===== config.mk =====
export PLATFORM = asap7
export DESIGN_NAME = mac_seq_ctrl
export DESIGN_NICKNAME = d
export VERILOG_FILES = /design/src/rtl/mac_seq_ctrl.sv
export SDC_FILE = /design/constraint.sdc
export NUM_CORES = 1
export LEC_CHECK = 0
export BUFFER_PORTS_ARGS = -buffer_cell BUFx2_ASAP7_75t_R
export CAP_MARGIN = 25
export CORE_MARGIN = 0.5
export CORE_UTILIZATION = 45
export CORNER = BC
export CTS_CLUSTER_DIAMETER = 5
export CTS_CLUSTER_SIZE = 8
export DETAILED_ROUTE_END_ITERATION = 12
export PLACE_DENSITY_LB_ADDON = 0.15
export SETUP_SLACK_MARGIN = 10.0
export SYNTH_ARGS = -nofsm -noshare
export SYNTH_HDL_FRONTEND = slang
export SYNTH_SLANG_ARGS = --single-unit

===== constraint.sdc =====
# times in ps, capacitances in fF
create_clock -name clk -period 215 [get_ports clk]
set_input_delay 21.5 -clock clk [delete_from_list [all_inputs] [get_ports clk]]
set_output_delay 21.5 -clock clk [all_outputs]
set_load 5 [all_outputs]

===== src/rtl/mac_seq_ctrl.sv =====
// Operand sequencer feeding a signed MAC: streams pairs, drains the MAC pipeline,
// captures the dot-product into a handshaked output. Optional MACSEQ_TRUNC_FLAG_EN adds out_trunc.
module mac_seq_ctrl #(
   parameter int WIDTH   = 8,
   parameter int CNT_W   = 8,
   parameter int MAX_LEN = 255
) (
   input  logic                 clk,
   input  logic                 rst,
   input  logic                 in_valid,
   output logic                 in_ready,
   input  logic [WIDTH-1:0]     in_a,
   input  logic [WIDTH-1:0]     in_b,
   input  logic                 in_last,
   output logic                 mac_clr,
   output logic [WIDTH-1:0]     mac_a,
   output logic [WIDTH-1:0]     mac_b,
   input  logic [2*WIDTH-1:0]   mac_result,
   output logic                 out_valid,
   input  logic                 out_ready,
   output logic [2*WIDTH-1:0]   out_data,
   output logic [CNT_W-1:0]     out_count
`ifdef MACSEQ_TRUNC_FLAG_EN
   ,
   output logic                 out_trunc
`endif
);

   typedef enum logic [1:0] {
      ACCUM   = 2'd0,
      DRAIN   = 2'd1,
      CAPTURE = 2'd2
   } state_t;

   state_t r_state;
   state_t w_state_next;

   logic [CNT_W-1:0]   r_count;
   logic [CNT_W-1:0]   r_len;
   logic [WIDTH-1:0]   r_mac_a;
   logic [WIDTH-1:0]   r_mac_b;
   logic               r_out_valid;
   logic [2*WIDTH-1:0] r_out_data;
   logic [CNT_W-1:0]   r_out_count;

   logic               w_fire_in;
   logic               w_end_vec;
   logic               w_cap_fire;
   logic [CNT_W-1:0]   w_cnt_inc;

   assign w_fire_in  = in_valid && in_ready;
   assign w_cnt_inc  = r_count + 1'b1;
   assign w_end_vec  = w_fire_in && (in_last || (w_cnt_inc == CNT_W'(MAX_LEN)));
   assign w_cap_fire = (r_state == CAPTURE) && (!r_out_valid || out_ready);

   assign in_ready  = (r_state == ACCUM) && !rst;
   // Clearing on rst keeps the MAC aligned with the sequencer after reset.
   assign mac_clr   = rst || w_cap_fire;
   assign mac_a     = r_mac_a;
   assign mac_b     = r_mac_b;
   assign out_valid = r_out_valid;
   assign out_data  = r_out_data;
   assign out_count = r_out_count;

   always_ff @(posedge clk) begin
      if (rst) begin
         r_state <= ACCUM;
      end else begin
         r_state <= w_state_next;
      end
   end

   always_comb begin
      w_state_next = r_state;
      case (r_state)
         ACCUM:   if (w_end_vec) w_state_next = DRAIN;
         DRAIN:   w_state_next = CAPTURE;
         CAPTURE: if (w_cap_fire) w_state_next = ACCUM;
         default: w_state_next = ACCUM;
      endcase
   end

   // Idle cycles present 0*0 so the enable-less MAC holds its sum.
   always_ff @(posedge clk) begin
      if (rst) begin
         r_mac_a <= '0;
         r_mac_b <= '0;
      end else if (w_fire_in) begin
         r_mac_a <= in_a;
         r_mac_b <= in_b;
      end else begin
         r_mac_a <= '0;
         r_mac_b <= '0;
      end
   end

   always_ff @(posedge clk) begin
      if (rst) begin
         r_count <= '0;
         r_len   <= '0;
      end else if (w_end_vec) begin
         r_count <= '0;
         r_len   <= w_cnt_inc;
      end else if (w_fire_in) begin
         r_count <= w_cnt_inc;
      end
   end

   always_ff @(posedge clk) begin
      if (rst) begin
         r_out_valid <= 1'b0;
         r_out_data  <= '0;
         r_out_count <= '0;
      end else if (w_cap_fire) begin
         r_out_valid <= 1'b1;
         r_out_data  <= mac_result;
         r_out_count <= r_len;
      end else if (r_out_valid && out_ready) begin
         r_out_valid <= 1'b0;
      end
   end

`ifdef MACSEQ_TRUNC_FLAG_EN
   logic r_trunc_pend;
   logic r_out_trunc;

   assign out_trunc = r_out_trunc;

   always_ff @(posedge clk) begin
      if (rst) begin
         r_trunc_pend <= 1'b0;
         r_out_trunc  <= 1'b0;
      end else begin
         if (w_end_vec) r_trunc_pend <= !in_last;
         if (w_cap_fire) r_out_trunc <= r_trunc_pend;
      end
   end
`endif

endmodule


Word-level counts from Yosys, hierarchy flattened:

Cells that the tools add are included.

* input bits: 37
* RAM bits: 0
* word-level logic and storage cells: 35
* register bits: 59
* memories: 0
* output and inout port bits: 43
* ROM bits: 0
* bits in latches: 0

* magnitude comparators: 0
* shift-type cells: 0
* add/sub/neg operators: 1
* eq/ne operators: 5
* mux-type cells: 5
* multiply operators: 0
* reduce and logical (&&, ||, !) cells: 15
* bitwise logic cells: 1
* divide/modulo/power cells: 0

Operators by type and width (number)
* $add A8 B1 Y8 const B: 1
* $eq A8 B8 Y1 const B: 1
* $pmux W2 S3: 1
* $logic_and A1 B1 Y1: 5
* $mux W2: 2
* $ne A2 B2 Y1 const B: 2
* $reduce_or A2 Y1: 2
* $logic_or A1 B1 Y1: 3
* $eq A2 B1 Y1 const B: 1
* $eq A2 B2 Y1 const B: 1
* $logic_not A1 Y1: 2
* $logic_not A2 Y1: 1
* $mux W1: 2
* $reduce_and A2 Y1: 1
* $reduce_bool A2 Y1: 1
* $not A1 Y1: 1

Logic depth before layout (Yosys ltp):

Gate-level depths: netlist (run 1).

* word-level depth: 6
* gate-level depth with buffers: 9
* depth with buffers taken out: 7

Least setup slack after synthesis (run 1):

OpenSTA, ideal clock, no wires.

* kind: register to register
* from: register r_count[3]
* to: register r_len[4]
* period minus slack after synthesis: 198.4 ps
* setup time: 15.1 ps
* cell stages (with the launch flop): 9
* data required time: 199.9 ps
* arrival: 183.3 ps
* setup slack: 16.6 ps
* path buffers: 1
* cell sequence: DFFHQNx1 NOR2x1 AND5x2 OR2x6 NAND2x2 INVx5 BUFx12f AND3x1 OA21x2

* longest elaborated chain between the ends: 4

Ends and longest elaborated chain
* start: declaration: line 38 `logic [CNT_W-1:0] r_count;`
* start signal: assignment: line 105 `r_count <= w_cnt_inc;`
* $add A8 B1 Y8 (*): line 52 `assign w_cnt_inc = r_count + 1'b1;`
* $eq A8 B8 Y1: line 53 `assign w_end_vec = w_fire_in && (in_last || (w_cnt_inc == CNT_W'(MAX_LEN)));`
* $logic_or A1 B1 Y1: line 53
* $logic_and A1 B1 Y1: line 53
* end signal: assignment: line 103 `r_len <= w_cnt_inc;`
* end: declaration: line 39 `logic [CNT_W-1:0] r_len;`

Every way passes the cells marked *; elsewhere a longest branch is shown, timed or not.
A chain may end at the register's enable or synchronous reset.

Final worst setup path (run 1):

* from: register r_count[1]
* to: register r_count[7]

* longest elaborated chain between the ends: 5

Ends and longest elaborated chain (line)
* $add A8 B1 Y8 (*): 52
* $eq A8 B8 Y1: 53
* $logic_or A1 B1 Y1: 53
* $logic_and A1 B1 Y1: 53
* $reduce_or A2 Y1 (no source line)

Marked as above.

==> results of run 1 <==
stage by stage:
stage | power [mW] | hold slack (ps) | cell area [µm²] | cells | setup slack (ps)
floorplan | 0.5169 | 24.45 | 35.23 | 266 | 16.63
global placement | 0.5461 | 36.32 | 42.19 | 403 | 22.54
detailed placement | 0.5463 | 36.46 | 42.19 | 403 | 20.20
CTS | 0.9330 | 2.266 | 46.69 | 452 | 21.73
global route | 0.9505 | 1.929 | 46.69 | 452 | 17.39
finish | 0.9283 | 2.493 | 46.69 | 452 | 19.61
cells in the mapped netlist (2+ instances only):
master    instances  area share
DFFHQNx1         59        0.49
INVx1            53       0.066
OA211x2          29       0.096
AND2x2           19       0.047
OR2x2            19       0.047
NAND2x1          13       0.032
BUFx2            11       0.023
OR3x1            11       0.027
NOR2x1            8       0.020
AO21x1            6       0.015
AND3x1            5       0.012
AOI21x1           5       0.017
OAI21x1           4       0.013
XNOR2x2           4       0.018
OR4x1             3      0.0087
BUFx6f            2      0.0083
OA21x2            2      0.0058
OR5x1             2      0.0066
routing by layer:
metal	share of wire	GRT usage	wire, µm
M7	0	0	0
M6	0	0	0
M5	0.049	0.03771	29
M4	0.088	0.03296	52
M3	0.46	0.1539	269
M2	0.40	0.1740	236
power by group through the flow:
stage / Combinational (mW) / Sequential [mW] / Clock (mW)
2_1_floorplan: 0.0677 / 0.449 / 0
3_3_place_gp: 0.0965 / 0.450 / 0
3_5_place_dp: 0.0966 / 0.450 / 0
4_1_cts: 0.110 / 0.433 / 0.390
5_1_grt: 0.114 / 0.434 / 0.403
6_report: 0.109 / 0.433 / 0.386
cell type report:
cell class,instances,share of cell area
Inverter,54,0.05184
Clock inverter,1,0.001562
Clock buffer,15,0.04247
Sequential cell,59,0.3685
Timing Repair Buffer,121,0.1921
Multi-Input combinational cell,138,0.3036
Tap cell,64,0.03997
what timing repair did:
item / CTS / global route
hold buffers: 32 / 0
hold endpoints to repair: 16 / 0
endpoints found under the setup margin: 1 / 0
setup buffers: 1 / 0
gates resized for setup: 1 / 0
worst paths after layout:
check | cells after the start | to | startpoint | slack (ps)
worst max-delay path | 5 | r_count[7] | r_count[1] | 20
worst min-delay path | 3 | r_count[1] | rst | 2
worst max register to register | 5 | r_count[7] | r_count[1] | 20
worst min register to register | 2 | r_len[7] | r_len[7] | 46
worst max-delay path, stage by stage (launching register included):
cell,delay (ps)
DFFHQNx1,53
OR3x1,29
OR3x2,32
OR4x1,32
XOR2x2,26
AND2x2,14
registers in the layout, indices dropped and copies added (netlist names):
name	count
out_data	16
mac_a	8
mac_b	8
out_count	8
r_count	8
r_len	8
r_state	2
out_valid	1
cell families (layout without fill, tap and decap cells):
kind of cell           Yosys count  after routing  synth area share
AO/OA/AOI/OAI                   47             47            0.1498
XOR/XNOR                         5              5           0.02276
buffers and inverters           69            191            0.1097
flip-flops                      59             59            0.4884
AND/OR/NAND/NOR                 86             86            0.2293
==> reports/results.ini, run 1 <==
[power_and_ir_drop]
p_int_uw=711.3
p_sw_uw=217.0
power_density_nw_per_um2=19880
clockPowerShare=0.416
switching_share=0.2338
seq_power_share=0.466
p_leak_nw=31.29
ir_drop_v=0.005082
power.share.combinational=0.118

[finish]
drive_gt1_frac=0.5644
final_util=0.6139
seqCellArea_um2=17.20
fillCellCount=435
final_common_cell=BUFx2
multiInputGateArea_um2=14.17
final_cell_mix=BUFx2 (121), DFFHQNx1 (59), INVx1 (53)
syn2layout_area_growth_pct=32.53
nets=420
num_antenna_cells=0

[route]
wl_per_cell_um=1.301
first_pass_iters=2
vias=2544
totalWireLength_um=588
drtAntennaViolNets=0
via_per_inst=5.628
remaining_drc_errors=0
detail_route.iter0.violations=99

[synth]
synth.distinct_cells=29
ys.flop_type=DFFHQNx1
ys_seq_area_frac=0.4884
syn_area_per_cell_um2=0.1324
synthesis.area_um2=35.23
synth-seq-cells=59
yosysWarnings=1
syn_nets=303
postSynthCellCount=266
synth-async-reset-ratio=0

[sta]
relSlewSlack=0.7184
fmax_mhz=5118
maxSlewViolCount=0
setup_viol=0
tns_ps=0
rsz0062_at_grt=no
fin_crit_sh=0.9088
skew_ps=3.289
tightest_slew_ps=90.12
hold_viol_final=0
min_period_ps=195.4

[run_status]
status=complete, no violations

[floorplanning]
ioPinCount=80
core_um2=76.05
dieWidth_um=9.847
die_h_um=9.847
num_rows=32
start_util=0.4632
die_area_um2=96.96

[clock_tree]
cts_buffer_depth=2
insertion_delay_ps=45
root_buffer=BUFx2
cts.sink_count=59
clkTransAtPathRegs_ps=23
htree_levels=3
cts_tree=done
cts_buffers=9

[grt]
grt_max_degree=34
grt_pass1_vias=2461
grt-ovfl-total=0
grt_pass1_wl_um=1020
grt_util_all_layers=0.08105

[worst_setup_path]
endpoint_kind=flip-flop
crit_type=reg2reg
critical_path_required_ps=252
worstPathArrival_ps=232
worst_setup_path_start_kind=flip-flop
cp_max_fo=6

[placement]
placement.io_buffers=79
dp_hpwl_um=405.7
routabilityCongestion=0.5096

[min_path]
hold_class=in2reg

[flow_run]
maxCapViolations=0

No activity file was read; power rests on OpenSTA's default activity.
==> run 2, diff against run 1 <==
--- a/config.mk
+++ b/config.mk
@@ -15,6 +15,7 @@
 export DETAILED_ROUTE_END_ITERATION = 12
 export PLACE_DENSITY_LB_ADDON = 0.15
 export SETUP_SLACK_MARGIN = 10.0
+export SLEW_MARGIN = 30
 export SYNTH_ARGS = -nofsm -noshare
 export SYNTH_HDL_FRONTEND = slang
 export SYNTH_SLANG_ARGS = --single-unit
==> constraint.sdc (replaced) <==
# times in ps, capacitances in fF
create_clock -name clk -period 215 [get_ports clk]
set_input_delay 43 -clock clk [delete_from_list [all_inputs] [get_ports clk]]
set_output_delay 43 -clock clk [all_outputs]
set_load 5 [all_outputs]
==> reports/results.ini, run 2 (synthesis results as in run 1) <==
[sta]
fmax_mhz=5078
relSlewSlack=0.7109
maxSlewViolCount=0
rsz0062_at_grt=no
skew_ps=2.847
hold_ws_ps=8.750
tns_ps=0
hold_viol_final=0
tightest_slew_ps=92.50
min_period_ps=196.9
fin_crit_sh=0.9159
setup_viol=0

[power_and_ir_drop]
clockPowerShare=0.420
p_sw_uw=212.1
ir_drop_v=0.006831
p_int_uw=703.0
switching_share=0.2318
seq_power_share=0.473
power.share.combinational=0.107
p_leak_nw=30.50
power_density_nw_per_um2=20440

[finish]
fillCellCount=444
seqCellArea_um2=17.20
nets=392
syn2layout_area_growth_pct=27.11
largest_reg_flops=16
num_antenna_cells=0
final_common_cell=BUFx2
final_cell_mix=BUFx2 (88), DFFHQNx1 (59), INVx1 (53)
drive_gt1_frac=0.5306
multiInputGateArea_um2=14.17

[worst_setup_path]
r2r_start=r_count[1]
worstPathArrival_ps=154
reg2regPathDepth=7
crit_type=reg2out
r2r_end=r_len[4]
critical_path_required_ps=172
cp_max_fo=2
worst_setup_path_start_kind=flip-flop
reg2reg_slack_ps=20
cp-endpoint=mac_clr
endpoint_kind=output pin
cp-startpoint=out_valid

[clock_tree]
insertion_delay_ps=44
cts_buffer_depth=2
clkTransAtPathRegs_ps=23
cts_tree=done
hold_buffers=0
cts.sink_count=59
cts_buffers=9
htree_levels=3
root_buffer=BUFx2

[flow_run]
maxCapViolations=0

[placement]
placement.io_buffers=79
dp_hpwl_um=411.3
routabilityCongestion=0.5139

[run_status]
status=complete, no violations

[floorplanning]
ioPinCount=80
die_area_um2=96.96
num_rows=32
start_util=0.4632
die_h_um=9.847
core_um2=76.05
dieWidth_um=9.847

[route]
first_pass_iters=2
remaining_drc_errors=0
vias=2414
drtAntennaViolNets=0
detail_route.iter0.violations=56
totalWireLength_um=564
wl_per_cell_um=1.330
via_per_inst=5.693

[min_path]
worstHoldPathCells=2
hold_class=in2reg

[grt]
grt-ovfl-total=0
grt_pass1_vias=2300
grt_pass1_wl_um=937
grt_util_all_layers=0.07473
grt_max_degree=34

[run 2: stage by stage]
step           power (mW)  setup WS, ps  std cells  instance area, µm²    util
5_1_grt            0.9388         9.376        424               44.78  0.5888
3_5_place_dp       0.5468         20.11        404               42.34  0.5567
4_1_cts            0.9221         10.25        423               44.67  0.5874
2_1_floorplan      0.5169         16.63        266               35.23       -
3_3_place_gp       0.5465         22.19        404               42.34  0.5567
6_report           0.9151         18.07        424               44.78  0.5888
[run 2: power groups by stage]
stage | Clock (mW) | Combinational [mW] | Sequential (mW)
after detailed placement | 0 | 0.0967 | 0.450
after global placement | 0 | 0.0965 | 0.450
after CTS | 0.391 | 0.0983 | 0.433
after global routing | 0.403 | 0.102 | 0.434
after floorplan | 0 | 0.0677 | 0.449
final | 0.384 | 0.0979 | 0.433
[run 2: worst min path at each step]
stage | start | to
3_5_place_dp | r_len[7] | r_len[7]
4_1_cts | in_a[2] | mac_a[2]
5_1_grt | in_a[0] | mac_a[0]
6_report | in_a[5] | mac_a[5]
3_3_place_gp | r_len[7] | r_len[7]
2_1_floorplan | r_len[0] | r_len[0]
[run 2: layout make-up]
type	count	share of cell area
flip-flops and latches	59	0.3842
multi-input cells	138	0.3165
repair buffers	93	0.1576
inverters	54	0.05405
clock buffers	15	0.04429
well taps	64	0.04168
clock inverters	1	0.001628
[run 2: critical path, cell delays in order (launching register included)]
cell      delay, ps
DFFHQNx1         44
NOR2x1           12
OR3x2            28
NAND2x1           9
BUFx3            18
[run 2: timing repair]
action | in CTS | in global routing
pin swaps | 1 | 1
setup endpoints to repair | 1 | 1
gates resized for setup | 1 | 1
setup buffers | 3 | 1
[run 2: per-layer routing]
metal / vias up / GRT usage / wire, µm
M4: 54 / 0.03379 / 56
M1: 1022 / - / -
M7: - / 0 / 0
M6: 0 / 0 / 0
M3: 118 / 0.1332 / 250
M5: 0 / 0.04031 / 31
M2: 1220 / 0.1628 / 226
==> run 3, diff against run 2 <==
--- a/config.mk
+++ b/config.mk
@@ -14,6 +14,7 @@
 export CTS_CLUSTER_SIZE = 8
 export DETAILED_ROUTE_END_ITERATION = 12
 export PLACE_DENSITY_LB_ADDON = 0.15
+export RECOVER_POWER = 100
 export SETUP_SLACK_MARGIN = 10.0
 export SLEW_MARGIN = 30
 export SYNTH_ARGS = -nofsm -noshare
==> reports/results.ini, run 3 (synthesis results as in run 1) <==
[sta]
maxSlewViolCount=0
relSlewSlack=0.7109
setup_viol=0
fin_ws_ps=11.44
fin_crit_sh=0.9468
hold_viol_final=0
fmax_mhz=4913
tns_ps=0
hold_ws_ps=8.803
min_period_ps=203.6
rsz0062_at_grt=no
skew_ps=2.838
tightest_slew_ps=92.50

[clock_tree]
cts_buffer_depth=2
root_buffer=BUFx2
cts.sink_count=59
insertion_delay_ps=44
cts_tree=done
htree_levels=3
clkTransAtPathRegs_ps=23
hold_buffers=0
cts_buffers=9

[finish]
num_antenna_cells=0
seqCellArea_um2=17.20
final_cell_mix=BUFx2 (94), DFFHQNx1 (59), INVx1 (53)
largest_reg_flops=16
fin_cells=424
drive_gt1_frac=0.5222
final_util=0.5865
multiInputGateArea_um2=14.08
nets=392
syn2layout_area_growth_pct=26.62
fillCellCount=443
final_common_cell=BUFx2

[grt]
grt_pass1_wl_um=937
grt_pass1_vias=2300
grt_max_degree=34
grt_util_all_layers=0.07473
grt-ovfl-total=0

[floorplanning]
die_area_um2=96.96
ioPinCount=80
dieWidth_um=9.847
core_um2=76.05
die_h_um=9.847
start_util=0.4632
num_rows=32

[worst_setup_path]
worstPathArrival_ps=240
cp_max_fo=14
worst_setup_path_start_kind=flip-flop
critical_path_required_ps=251
endpoint_kind=flip-flop
crit_type=reg2reg
reg2regPathDepth=7

[placement]
placement.io_buffers=79
place_inst=404
preCtsSetupSlack_ps=20.11
routabilityCongestion=0.5139
dp_hpwl_um=411.3

[power_and_ir_drop]
ir_drop_v=0.006827
p_leak_nw=30.15
power_density_nw_per_um2=20490

[route]
wl_per_cell_um=1.337
drtAntennaViolNets=0
vias=2411
detail_route.iter0.violations=42
remaining_drc_errors=0
first_pass_iters=2
totalWireLength_um=567
via_per_inst=5.686

[run_status]
status=complete, no violations

[min_path]
worstHoldPathCells=2
hold_class=in2reg

[flow_run]
maxCapViolations=0

## run 3: changes by cell type in the layout (fill, tap and decap cells not counted)
cell and delta:
NAND2x1 +1, AND4x2 -1, OR3x2 -1, OR3x1 +1
BUFx2 +6, NAND2x2 -1, AND4x1 +1, BUFx3 -6
## run 3: worst paths after layout
kind | slack [ps] | from | end
worst max-delay path | 11 | r_count[1] | r_len[4]
worst min-delay path | 9 | in_a[5] | mac_a[5]
worst max register to register | 11 | r_count[1] | r_len[4]
worst min register to register | 45 | r_len[7] | r_len[7]
## run 3: repair_timing
action / in CTS / in global routing
pin swaps: 1 / 1
gates cloned: 0 / 0
setup buffers: 3 / 1
resized for setup: 1 / 1
setup endpoints to repair: 1 / 1
## run 3: metrics by stage
step | total power, mW | area, µm²
6_report | 0.9141 | 44.60
4_1_cts | 0.9221 | 44.67
3_3_place_gp | 0.5465 | 42.34
2_1_floorplan | 0.5169 | 35.23
5_1_grt | 0.9376 | 44.60
3_5_place_dp | 0.5468 | 42.34
## run 3: critical path: stages, from the launching register on
cell	delay, ps
DFFHQNx1	53
INVx1	16
AND5x2	32
OR2x6	21
NAND2x1	19
INVx5	18
AND3x1	20
OA21x2	15
## run 3: metal layers
| metal | wire length [µm] | track usage | vias to the layer above | share of wire |
|---|---|---|---|---|
| M4 | 54 | 0.03379 | 54 | 0.095 |
| M7 | 0 | 0 | - | 0 |
| M6 | 0 | 0 | 0 | 0 |
| M2 | 229 | 0.1628 | 1214 | 0.40 |
| M5 | 31 | 0.04031 | 0 | 0.055 |
| M1 | - | - | 1022 | - |
| M3 | 251 | 0.1332 | 121 | 0.44 |
## run 3: layout make-up
class                      count  share of cell area
inverter                      54             0.05427
timing repair buffer          93              0.1563
multi-input combinational    138              0.3158
sequential                    59              0.3857
clock inverter                 1            0.001635
clock buffer                  15             0.04446
tap                           64             0.04184
## run 3: where the power goes
part           internal [mW]  switching [mW]  total, mW  leakage, nW
logic                 0.0446          0.0521     0.0967         18.8
clock network          0.230           0.155      0.384         1.71
registers              0.428         0.00520      0.433         9.68
total                  0.702           0.212      0.914         30.1
